`config.mk`:
```
export PLATFORM = asap7
export DESIGN_NAME = demux_1to4_buffered
export DESIGN_NICKNAME = d
export VERILOG_FILES = /design/src/rtl/demux_1to4_buffered_pkg.sv /design/src/rtl/demux_1to4_buffered_slot.sv /design/src/rtl/demux_1to4_buffered.sv
export SDC_FILE = /design/constraint.sdc
export NUM_CORES = 1
export LEC_CHECK = 0
export ABC_AREA = 1
export CAP_MARGIN = 20
export CORE_UTILIZATION = 30
export CORNER = BC
export CTS_CLUSTER_DIAMETER = 20
export DETAILED_ROUTE_END_ITERATION = 6
export DONT_BUFFER_PORTS = 1
export PLACE_DENSITY = 0.51
export SLEW_MARGIN = 20
export SYNTH_ARGS = -nofsm -noshare
export SYNTH_HDL_FRONTEND = slang
export SYNTH_SLANG_ARGS = --single-unit
```
`constraint.sdc`:
```
# times in ps, capacitances in fF
create_clock -name Clock -period 510 [get_ports Clock]
set_input_delay 25.5 -clock Clock [delete_from_list [all_inputs] [get_ports Clock]]
set_output_delay 25.5 -clock Clock [all_outputs]
set_load 1 [all_outputs]
```
`src/rtl/demux_1to4_buffered_pkg.sv`:
```
// rtl/demux_1to4_buffered_pkg.sv - shared constants and select decode for the 1-to-4 demux
//
// Purpose: channel count, select width and default word width, shared with the
//          4-to-1 operand mux, plus a select-to-one-hot helper.
// Ports:   none (package)
package demux_1to4_buffered_pkg;

  localparam int NUM_CH = 4;
  localparam int SEL_W  = 2;
  localparam int WORD_W = 24;

  function automatic logic [NUM_CH-1:0] sel_onehot(input logic [SEL_W-1:0] sel);
    sel_onehot      = '0;
    sel_onehot[sel] = 1'b1;
  endfunction

endpackage

```
`src/rtl/demux_1to4_buffered_slot.sv`:
```
// rtl/demux_1to4_buffered_slot.sv - one-deep output slot (data register + full flag)
//
// Purpose: holds one word for a single destination until its sink drains it.
// Ports:
//   Clock      in   1      rising-edge clock
//   Reset      in   1      synchronous, active-high; clears full and data
//   load       in   1      capture din this cycle (already qualified by accept)
//   din        in   WIDTH  word to capture
//   sink_ready in   1      downstream sink accepts this cycle
//   data       out  WIDTH  slot contents
//   full       out  1      slot holds a word
//   ready      out  1      slot can take a word this cycle
module demux_slot
  import demux_1to4_buffered_pkg::*;
#(
  parameter int WIDTH = WORD_W
) (
  input  logic             Clock,
  input  logic             Reset,
  input  logic             load,
  input  logic [WIDTH-1:0] din,
  input  logic             sink_ready,
  output logic [WIDTH-1:0] data,
  output logic             full,
  output logic             ready
);

  // Pass-through ready: a full slot still accepts when it is draining this cycle.
  assign ready = ~full | sink_ready;

  always_ff @(posedge Clock) begin
    if (Reset) begin
      full <= 1'b0;
      data <= '0;
    end else if (load) begin
      // Load wins over a same-cycle drain: the slot stays full with the new word.
      full <= 1'b1;
      data <= din;
    end else if (full && sink_ready) begin
      // Data deliberately left unchanged on drain.
      full <= 1'b0;
    end
  end

endmodule

```
`src/rtl/demux_1to4_buffered.sv`:
```
// rtl/demux_1to4_buffered.sv - registered 1-to-4 demultiplexer with valid/ready handshake
//
// Purpose: steers one source word by a 2-bit select into one of four one-deep
//          output slots that each drain independently.
// Ports:
//   Clock        in   1      rising-edge clock
//   Reset        in   1      synchronous, active-high
//   Hyrja        in   WIDTH  input data word
//   S            in   2      destination select 0..3
//   HyrjaValid   in   1      source offers Hyrja/S
//   HyrjaReady   out  1      block accepts this cycle (combinational)
//   Dalja0..3    out  WIDTH  per-channel slot data
//   DaljaValid   out  4      per-channel slot full
//   DaljaReady   in   4      per-channel sink accepts
module demux_1to4_buffered
  import demux_1to4_buffered_pkg::*;
#(
  parameter int WIDTH = WORD_W
) (
  input  logic              Clock,
  input  logic              Reset,
  input  logic [WIDTH-1:0]  Hyrja,
  input  logic [SEL_W-1:0]  S,
  input  logic              HyrjaValid,
  output logic              HyrjaReady,
  output logic [WIDTH-1:0]  Dalja0,
  output logic [WIDTH-1:0]  Dalja1,
  output logic [WIDTH-1:0]  Dalja2,
  output logic [WIDTH-1:0]  Dalja3,
  output logic [NUM_CH-1:0] DaljaValid,
  input  logic [NUM_CH-1:0] DaljaReady
);

  logic [NUM_CH-1:0] load;
  logic [NUM_CH-1:0] full;
  logic [NUM_CH-1:0] slot_ready;
  logic [WIDTH-1:0]  slot_data [NUM_CH];
  logic              acc;

  // Ready depends only on the selected slot, never on HyrjaValid.
  assign HyrjaReady = slot_ready[S];
  assign acc        = HyrjaValid & HyrjaReady;
  assign load       = {NUM_CH{acc}} & sel_onehot(S);

  for (genvar i = 0; i < NUM_CH; i++) begin : g_slot
    demux_slot #(.WIDTH(WIDTH)) u_slot (
      .Clock      (Clock),
      .Reset      (Reset),
      .load       (load[i]),
      .din        (Hyrja),
      .sink_ready (DaljaReady[i]),
      .data       (slot_data[i]),
      .full       (full[i]),
      .ready      (slot_ready[i])
    );
  end

  assign DaljaValid = full;
  assign Dalja0     = slot_data[0];
  assign Dalja1     = slot_data[1];
  assign Dalja2     = slot_data[2];
  assign Dalja3     = slot_data[3];

endmodule

```
* After elaboration in Yosys (flattened, before gate mapping)
Cells that the tools add are included.
** Storage, ports and cells
- Word-level logic and storage cells :: 41
- Register bits :: 100
- Output and inout port bits :: 101
- Bits of input ports :: 33
** Cells by class
- Order comparisons :: 2
- Reduce and logical (&&, ||, !) cells :: 9
- Multiplexer cells :: 12
- Bitwise logic cells :: 10
** Operator list (count)
- two-way mux 1 bit :: 10
- nonzero test 2 bit :: 4
- logical AND 1 bit :: 5
- AND 4 bit :: 1
- NOT 1 bit :: 4
- OR 1 bit :: 4
- less-than comparator 2 x 3 -> 1 bit, second input constant :: 1
- binary-select mux 1 bit (select 2 bit) :: 1
- demux 1 bit (select 2 bit) :: 1
- >= comparator 2 x 1 -> 1 bit, second input constant :: 1
- AND 1 bit :: 1

* Depth between registers and ports, before layout
Gate-level depths: netlist of run 1.
- Depth in word-level cells :: 7
- Depth in mapped cells :: 11
- Mapped depth without buffers :: 7

* By module
A second synthesis of run 1 with hierarchy kept.
** Second synthesis, totals
- Cell total of the unflattened synthesis :: 554
- Area, all modules :: 79.971 um^2
** By module, submodules not included
- demux_slot :: cells each 134, area each 19.581 um^2, instances 4
- demux_1to4_buffered :: cells each 18, area each 1.648 um^2, instances 1

* Worst setup path after synthesis of run 1
No wires, ideal clock.
- Kind :: input -> register
- Start point :: in S[1]
- End point :: reg g_slot[1].u_slot.data[1]
- Cell stages on the path :: 11
- Slack :: 321.6 ps
- Path buffers :: 4
- Arrival :: 176.8 ps
- Cells stage by stage :: BUFx3 INVx3 NAND2x2 NOR2x1 NOR2x1 AOI21x1 BUFx3 BUFx12f BUFx6f NAND3x1 AOI21x1
** On the way
- Cells in the longest elaborated chain, start to end :: 5
** RTL lines
- start, declared :: RTL line demux_1to4_buffered.sv:23 : input logic [SEL_W-1:0] S,
- less-than comparator 2 x 3 -> 1 bit (not written as such) / >= comparator 2 x 1 -> 1 bit (equally long branches) :: RTL line demux_1to4_buffered_pkg.sv:14 : sel_onehot[sel] = 1'b1;
- logical AND 1 bit (not written as such) :: RTL line demux_1to4_buffered_pkg.sv:14
- two-way mux 1 bit (not written as such) :: RTL line demux_1to4_buffered_pkg.sv:14
- demux 1 bit (select 2 bit) :: RTL line demux_1to4_buffered_pkg.sv:14
- AND 4 bit * :: RTL line demux_1to4_buffered.sv:43 : assign load = {NUM_CH{acc}} & sel_onehot(S);
- end signal, assigned :: RTL line demux_1to4_buffered_slot.sv:38 : data <= din;
- end, declared :: RTL line demux_1to4_buffered_slot.sv:23 : output logic [WIDTH-1:0] data,
Mark *: on every way between the ends. The rest lies on a longest branch, timed or not. The select of a mux whose other input is x is not followed.
A chain may end at the register's enable or synchronous reset.

* Worst setup path in the final report of run 1
- Start point :: reg g_slot[1].u_slot.full
- End point :: reg g_slot[0].u_slot.data[11]
** On the way
- Cells in the longest elaborated chain, start to end :: 6
** RTL lines
- start, declared :: RTL line demux_1to4_buffered_slot.sv:24 : output logic full,
- start signal, assigned :: RTL line demux_1to4_buffered_slot.sv:33 : full <= 1'b0;
- start signal, assigned :: RTL line demux_1to4_buffered_slot.sv:37 : full <= 1'b1;
- start signal, assigned :: RTL line demux_1to4_buffered_slot.sv:41 : full <= 1'b0;
- NOT 1 bit :: RTL line demux_1to4_buffered_slot.sv:29 : assign ready = ~full | sink_ready;
- OR 1 bit :: RTL line demux_1to4_buffered_slot.sv:29
- binary-select mux 1 bit (select 2 bit) :: RTL line demux_1to4_buffered.sv:41 : assign HyrjaReady = slot_ready[S];
- two-way mux 1 bit (not written as such) :: RTL line demux_1to4_buffered.sv:41
- AND 1 bit :: RTL line demux_1to4_buffered.sv:42 : assign acc = HyrjaValid & HyrjaReady;
- AND 4 bit :: RTL line demux_1to4_buffered.sv:43
- end signal, assigned :: RTL line demux_1to4_buffered_slot.sv:38
- end, declared :: RTL line demux_1to4_buffered_slot.sv:23
Every way passes these cells. The select of a mux whose other input is x is not followed.

==> results_dict.tcl, run 1 <==
set metrics [dict create \
    status "finished clean" \
    nFillCells 1229 \
    layout_commonest_cell "INVx1" \
    endpoint_kind "register" \
    postCtsSetupRepairBufs 0 \
    drv_slew 0 \
    grt_pass1_wl_um 2800 \
    p_sw_share_pct 30.5 \
    setup_tns_ps 0 \
    port_buffers 0 \
    dpl_cell_area_um2 79.5 \
    first_pass_iters 2 \
    synth_nets 637 \
    initial_core_util_pct 30.6 \
    yosys.area.top_type "DFFHQNx1" \
    synth_area_leaders "DFFHQNx1 36%, NAND3x1 19%, OAI21x1 14%" \
    syn_avg_cell_area_um2 0.135 \
    cts.sinks 100 \
    maxCapViolCount 0 \
    clkPwrFrac_pct 34.9 \
    grt_pass1_vias 4775 \
    whs_ps 2.12 \
    finalHoldViolCount 0 \
    critical_path_arrival_ps 311 \
    yosysSeqAreaShare_pct 35.9 \
    row_count 60 \
    slew_headroom_pct 33.7 \
    cts_tree "built" \
    cts-root-buf "BUFx4" \
    num_vias 5148 \
    finalSetupViolCount 0 \
    insertion_delay_ps 50 \
    peakVddDrop_mv 2.39 \
    cts_htree_levels 3 \
    worst_pin_slew_ps 212 \
    overflow 0 \
    wl_m3_um 848 \
    syn_to_final_growth_pct 7.28 \
    drt_drc_violations_left 0 \
    cts_buffers 9 \
    die_w_um 18.5 \
    worstSetupPathType "register to register" \
    final_cell_mix "106 x INVx1, 100 x DFFHQNx1, 99 x OAI21x1, 98 x AOI21x1, 96 x NAND3x1" \
    combPwrFrac_pct 17.4 \
    drive_gt1_share_pct 17.3 \
    grt_usage_pct 6.67 \
    crit_required_ps 549 \
    max_clock_freq_ghz 3.67 \
    drt_iter0_drc 118 \
    wl_m4_um 226 \
    leakage_nw 50.8 \
    clock_path_buffers 2 \
    hp-class "input pin to register" \
    period_share_pct 53.5 \
    drt-total-wl_um 1890 \
    internal_power_mw 0.451 \
    powerDensity_nw_per_um2 7440 \
    period_minus_slack_ps 273 \
    skew_ps 3.50 \
    wl_per_cell_um 2.54 \
    cts_hold_buf 70 \
    path_max_fanout 36 \
    grt_max_degree 98 \
    nets 651 \
    synth.distinct_cells 17 \
    io_pins 134 \
    start_kind "register" \
    ant_nets 0 \
    path_clk_slew_ps 24 \
    antennaDiodeCount 0 \
    die_area_um2 341 \
    netlist_area_um2 81.3 \
    pwr-share-seq_pct 47.6 \
    ys_warn_count 1 \
    hpwl_um 1290 \
    die_h_um 18.5 \
    synth_top_area_share_pct 35.9 \
    gp_congestion 0.521 \
    core-area_um2 266 \
    syn_inst 604 \
    m2_length_um 721 \
    viasPerCell 6.93 \
    rsz0062_at_grt "false" \
    switching_power_mw 0.198 \
    stdcell_area_um2 87.2 \
    ys_seq_elements 100 \
]
[power by group through the flow]
stage               Combinational, mW  Clock (mW)  Sequential, mW
CTS                             0.114       0.229           0.309
finish                          0.113       0.227           0.309
floorplan                       0.104           0           0.321
global route                    0.119       0.237           0.309
global placement               0.0848           0           0.321
detailed placement             0.0865           0           0.321
[worst max-delay path: stages, from the launching register on]
cell,delay [ps]
DFFHQNx1,49
NOR2x1,17
NOR2x1,11
NOR2x1,17
AOI21x1,42
BUFx12,36
BUFx6f,33
NAND3x1,11
BUFx2,17
AOI21x1,8
[per-layer routing]
layer	GRT usage (%)	part of all wire [%]	vias up
M7	0	0	-
M6	0	0	0
M5	2.07	4.9	0
M4	3.84	12	80
M3	12.4	45	272
M2	14.5	38	2841
M1	-	-	1955
[metrics by stage]
| stage | setup slack [ps] | instances | utilization (%) | total power, mW |
|---|---|---|---|---|
| 2_1_floorplan | 322 | 604 | - | 0.425 |
| 3_3_place_gp | 205 | 655 | 29.8 | 0.406 |
| 3_5_place_dp | 217 | 656 | 29.9 | 0.408 |
| 4_1_cts | 241 | 742 | 32.8 | 0.652 |
| 5_1_grt | 229 | 743 | 32.8 | 0.666 |
| 6_report | 237 | 743 | 32.8 | 0.649 |
[final timing paths]
path | startpoint | end | slack [ps] | cells past startpoint
worst min-delay path | Hyrja[5] | g_slot[2].u_slot.data[5] | 2 | 3
worst min register to register | g_slot[1].u_slot.data[8] | g_slot[1].u_slot.data[8] | 47 | 3
worst max-delay path | g_slot[1].u_slot.full | g_slot[0].u_slot.data[11] | 237 | 9
worst max register to register | g_slot[1].u_slot.full | g_slot[0].u_slot.data[11] | 237 | 9
[kinds of logic after synthesis]
group                  synth area share (%)
flip-flops                             35.9
AO/OA/AOI/OAI                          28.9
AND/OR/NAND/NOR                        21.3
buffers and inverters                  13.9
[cells in the mapped netlist]
master / n
NAND2x2: 4
BUFx2: 62
INVx1: 106
BUFx6f: 6
NAND2x1: 1
NAND3x1: 96
AND2x2: 1
BUFx3: 10
INVx3: 2
AOI21x1: 98
NOR2x1: 13
OA21x2: 3
BUFx12f: 1
DFFHQNx1: 100
OAI21x1: 99
AO21x1: 1
OAI22x1: 1
[flip-flops by register name, summed over array words and instances (netlist names)]
| signal | count |
|---|---|
| g_slot.u_slot.full | 4 |
| g_slot.u_slot.data | 96 |
[final cells by class]
| type | count | area, um2 | share of cell area (%) |
|---|---|---|---|
| Clock buffer | 14 | 2.17 | 2.49 |
| Timing Repair Buffer | 82 | 6.56 | 7.52 |
| Inverter | 108 | 4.78 | 5.48 |
| Tap cell | 120 | 3.50 | 4.01 |
| Sequential cell | 100 | 29.2 | 33.4 |
| Multi-Input combinational cell | 317 | 40.8 | 46.8 |
| Clock inverter | 2 | 0.219 | 0.251 |
(Power assumes the default switching activity.)
==> run 2: changes to the inputs <==
==> constraint.sdc (replaced) <==
# times in ps, capacitances in fF
create_clock -name Clock -period 261 [get_ports Clock]
set_input_delay 13.05 -clock Clock [delete_from_list [all_inputs] [get_ports Clock]]
set_output_delay 13.05 -clock Clock [all_outputs]
set_load 1 [all_outputs]
==> run 2 against run 1 <==
Effect of this change:
- largest power group unchanged
- critical path depth up 1
- largest cell class unchanged
- via count up 6.5%
- total power up 110%
- critical path type unchanged
==> results_dict.tcl, run 2 (synthesized netlist as in run 1, its figures left out) <==
set metrics [dict create \
    hp-class "input pin to register" \
    top_register "g_slot.u_slot.data" \
    crit_required_ps 305 \
    syn_to_final_growth_pct 16.7 \
    period_minus_slack_ps 226 \
    die_h_um 18.5 \
    grt_max_degree 98 \
    row_count 60 \
    rr_startpoint "g_slot[3].u_slot.full" \
    slew_headroom_pct 55.3 \
    initial_core_util_pct 30.6 \
    cts_tree "built" \
    period_share_pct 86.5 \
    worst_pin_slew_ps 143 \
    insertion_delay_ps 51 \
    path_clk_slew_ps 25 \
    nets 738 \
    die_w_um 18.5 \
    cts_buffers 9 \
    core-area_um2 266 \
    ant_nets 0 \
    reg2reg_to "g_slot[2].u_slot.data[5]" \
    io_pins 134 \
    endpoint_kind "register" \
    hold_path_end "g_slot[1].u_slot.data[6]" \
    cts.sinks 100 \
    cts-root-buf "BUFx4" \
    layout_commonest_cell "BUFx2" \
    path_max_fanout 18 \
    reg2reg_depth 10 \
    drt-total-wl_um 1970 \
    rsz0062_at_grt "false" \
    r2r_slack_ps 35 \
    critical_path_arrival_ps 269 \
    first_pass_iters 4 \
    drt_drc_violations_left 0 \
    min_from "Hyrja[6]" \
    die_area_um2 341 \
    holdPathStages 4 \
    viasPerCell 6.61 \
    cts_htree_levels 3 \
    clock_path_buffers 2 \
    peakVddDrop_mv 5.28 \
    drt_iter0_drc 114 \
    maxCapViolCount 0 \
    max_clock_freq_ghz 4.43 \
    worstSetupPathType "register to register" \
    status "finished clean" \
    grt_usage_pct 7.00 \
    wl_per_cell_um 2.38 \
    hpwl_um 1330 \
    grt_pass1_wl_um 2970 \
    drv_slew 0 \
    finalHoldViolCount 0 \
    port_buffers 0 \
    drive_gt1_share_pct 27.5 \
    num_vias 5483 \
    setup_tns_ps 0 \
    skew_ps 4.03 \
    final_cell_mix "146 x BUFx2, 106 x INVx1, 100 x DFFHQNx1, 99 x OAI21x1, 98 x AOI21x1" \
    reg.largest.list "g_slot.u_slot.data: 96 flops, g_slot.u_slot.full: 4 flops" \
    overflow 0 \
    grt_pass1_vias 5166 \
    finalSetupViolCount 0 \
    leakage_nw 56.6 \
    antennaDiodeCount 0 \
    powerDensity_nw_per_um2 14100 \
    start_kind "register" \
    whs_ps 2.35 \
    largest_register_ffs 96 \
    gp_congestion 0.526 \
]
[run 2: cell count changes in the layout (fill, tap and decap cells not counted)]
cell,before,now
BUFx12,2,0
BUFx16f,0,1
BUFx2,72,146
BUFx24,2,3
BUFx3,7,15
BUFx6f,3,6
CKINVDCx5p33,0,2
CKINVDCx6p67,0,1
INVx3,2,3
INVx5,1,0
INVx6,1,0
[run 2: report_power, final]
group | internal, mW | switching [mW]
Sequential | 0.599 | 0.00515
Combinational | 0.0742 | 0.173
Clock | 0.250 | 0.232
Total | 0.923 | 0.410
[run 2: worst max-delay path, stage by stage (launching register included)]
cell and delay [ps]:
DFFHQNx1 45, NOR2x1 18, NOR2x1 11, NOR2x1 14, AOI21x1 17, BUFx6f 24
BUFx6f 27, NAND3x1 9, BUFx2 16, AOI21x1 8, BUFx2 16
[run 2: metrics by stage]
stage	std cells	power [mW]	area, um2	setup WS (ps)	utilization (%)
global placement	666	0.800	80.4	65.6	30.2
CTS	819	1.34	93.8	37.0	35.3
finish	830	1.33	94.9	35.3	35.7
detailed placement	666	0.801	80.4	63.3	30.2
global route	830	1.37	94.9	24.5	35.7
floorplan	604	0.830	81.3	85.1	-
[run 2: timing repair]
item / CTS / global route
setup endpoints to repair: 0 / 0
setup buffers: 0 / 0
hold buffers: 137 / 10
endpoints found under the hold margin: 100 / 40
[run 2: metal layers]
metal / routed length, um / GRT usage (%) / share of wire, %
M4: 207 / 3.18 / 10
M7: 0 / 0 / 0
M3: 953 / 14.2 / 48
M2: 732 / 14.9 / 37
M6: 0 / 0 / 0
M5: 80 / 1.91 / 4.1
[run 2: worst max-delay path by stage]
| stage | cells past startpoint | from | end |
|---|---|---|---|
| floorplan | 11 | S[1] | g_slot[1].u_slot.data[1] |
| global placement | 9 | S[0] | g_slot[3].u_slot.data[10] |
| detailed placement | 8 | g_slot[1].u_slot.full | g_slot[3].u_slot.data[9] |
| CTS | 10 | g_slot[1].u_slot.full | g_slot[2].u_slot.data[10] |
| global route | 10 | g_slot[0].u_slot.full | g_slot[2].u_slot.data[5] |
| finish | 10 | g_slot[3].u_slot.full | g_slot[2].u_slot.data[5] |
[run 2: layout make-up]
cell class | count | area, um2
Inverter | 108 | 4.78
Timing Repair Buffer | 169 | 13.3
Tap cell | 120 | 3.50
Clock inverter | 4 | 1.06
Clock buffer | 12 | 2.23
Fill cell | 1244 | 171
Multi-Input combinational cell | 317 | 40.8
Sequential cell | 100 | 29.2
==> run 3: changes to the inputs <==
--- a/config.mk
+++ b/config.mk
@@ -12,7 +12,7 @@
 export CTS_CLUSTER_DIAMETER = 20
 export DETAILED_ROUTE_END_ITERATION = 6
 export DONT_BUFFER_PORTS = 1
-export PLACE_DENSITY = 0.51
+export PLACE_DENSITY = 0.47
 export SLEW_MARGIN = 20
 export SYNTH_ARGS = -nofsm -noshare
 export SYNTH_HDL_FRONTEND = slang
==> run 3 against run 2 <==
Effect of this change:
- core utilization is 0.50 points lower
- combinational power hardly changed
- largest cell class unchanged
- final area is 1.4% lower
- worst setup slack worse by 1.3 ps
==> results_dict.tcl, run 3 (synthesized netlist as in run 1, its figures left out) <==
set metrics [dict create \
    maxCapViolCount 0 \
    critical_path_arrival_ps 278 \
    wl_per_cell_um 2.32 \
    min_from "Hyrja[9]" \
    powerDensity_nw_per_um2 13200 \
    whs_ps 2.58 \
    worstSetupPathType "register to register" \
    reg2reg_to "g_slot[3].u_slot.data[9]" \
    endpoint_kind "register" \
    ant_nets 0 \
    slowest_delay_ps 44 \
    antennaDiodeCount 0 \
    path_max_fanout 62 \
    die_w_um 18.5 \
    row_count 60 \
    finalHoldViolCount 0 \
    initial_core_util_pct 30.6 \
    gp_congestion 0.520 \
    num_vias 5385 \
    stdcell_area_um2 93.5 \
    first_pass_iters 4 \
    rsz0062_at_grt "false" \
    core-area_um2 266 \
    cts_hold_buf 138 \
    power_mw 1.23 \
    die_h_um 18.5 \
    grt_pass1_vias 5132 \
    setup_tns_ps 0 \
    peakVddDrop_mv 3.01 \
    cts_buffers 9 \
    nFillCells 1214 \
    cts_tree "built" \
    postCtsSetupRepairBufs 0 \
    io_pins 134 \
    path_clk_slew_ps 23 \
    worst_pin_slew_ps 253 \
    hold_path_end "g_slot[2].u_slot.data[9]" \
    cts-root-buf "BUFx4" \
    cpLargestDelayFamily "compound AO/OA/AOI/OAI gates" \
    skew_ps 4.13 \
    dpl_cell_area_um2 80.7 \
    cts_htree_levels 3 \
    hp-class "input pin to register" \
    grt_usage_pct 6.84 \
    syn_to_final_growth_pct 15.1 \
    overflow 0 \
    final_cell_mix "147 x BUFx2, 106 x INVx1, 100 x DFFHQNx1, 99 x OAI21x1, 98 x AOI21x1" \
    period_minus_slack_ps 227 \
    crit_required_ps 312 \
    finalSetupViolCount 0 \
    drv_slew 0 \
    postLayoutCoreUtil_pct 35.2 \
    top_register "g_slot.u_slot.data" \
    status "finished clean" \
    reg2reg_depth 7 \
    r2r_slack_ps 34 \
    drt_drc_violations_left 0 \
    rr_startpoint "g_slot[3].u_slot.full" \
    leakage_nw 56.0 \
    holdPathStages 4 \
    grt_pass1_wl_um 2880 \
    crit_path_top_delay_cell "DFFHQNx1" \
    grt_max_degree 98 \
    crit_buf_inv 2 \
    die_area_um2 341 \
    port_buffers 0 \
    layout_commonest_cell "BUFx2" \
    reg.largest.list "g_slot.u_slot.data: 96 flops, g_slot.u_slot.full: 4 flops" \
    viasPerCell 6.50 \
    clock_path_buffers 2 \
    insertion_delay_ps 50 \
    slew_headroom_pct 21.0 \
    drive_gt1_share_pct 27.4 \
    max_clock_freq_ghz 4.41 \
    crit_top_cell "OAI21x1" \
    nets 738 \
    path_cells "NOR2x1, OAI22x1, OAI21x1, BUFx24, OAI21x1, AOI21x1, BUFx2" \
    drt_iter0_drc 46 \
    cts.sinks 100 \
    hpwl_um 1310 \
    largest_register_ffs 96 \
    period_share_pct 87.0 \
    start_kind "register" \
    drt-total-wl_um 1930 \
]
## run 3: cell types whose count changed in the layout (fill, tap and decap cells not counted)
cell,previous run,this run
INVx3,3,4
BUFx2,146,147
CKINVDCx6p67,1,0
BUFx6f,6,4
BUFx4f,0,2
CKINVDCx5p33,2,0
BUFx16f,1,0
BUFx3,15,16
BUFx12,0,1
BUFx24,3,2
## run 3: layout make-up
type                    instances  area (um2)  area share [%]
repair buffers                169        13.3            14.2
well taps                     120        3.50            3.74
flip-flops and latches        100        29.2            31.2
inverters                     108        4.78            5.11
multi-input cells             317        40.8            43.6
clock inverters                 2       0.146           0.156
clock buffers                  13        1.82            1.95
## run 3: worst min-delay path: stages
cell and delay [ps]:
BUFx2 10, BUFx2 19, NAND3x1 14, AOI21x1 7
## run 3: per-stage QoR
step                      setup WS [ps]  instances
after detailed placement           66.5        666
after CTS                          41.0        819
after global routing               28.4        829
after global placement             70.9        666
after floorplan                    85.1        604
final                              34.0        829
## run 3: worst max path at each step
stage	from	end	slack, ps	depth (start not counted)
after floorplan	S[1]	g_slot[1].u_slot.data[1]	85	11
after global placement	g_slot[1].u_slot.full	g_slot[0].u_slot.data[3]	71	7
after detailed placement	g_slot[1].u_slot.full	g_slot[0].u_slot.data[3]	66	7
after CTS	g_slot[1].u_slot.full	g_slot[0].u_slot.data[2]	41	9
after global routing	g_slot[1].u_slot.full	g_slot[3].u_slot.data[13]	28	9
final	g_slot[3].u_slot.full	g_slot[3].u_slot.data[9]	34	7
## run 3: where the power goes
group / total (mW) / switching, mW / internal [mW]
clock: 0.382 / 0.200 / 0.182
combinational: 0.248 / 0.171 / 0.0763
sequential: 0.604 / 0.00514 / 0.599
## run 3: routing by layer
layer / part of all wire (%) / track usage, % / wire, um
M7: 0 / 0 / 0
M6: 0 / 0 / 0
M3: 48 / 13.9 / 921
M5: 3.6 / 1.63 / 69
M4: 10 / 3.49 / 202
M2: 38 / 14.3 / 734
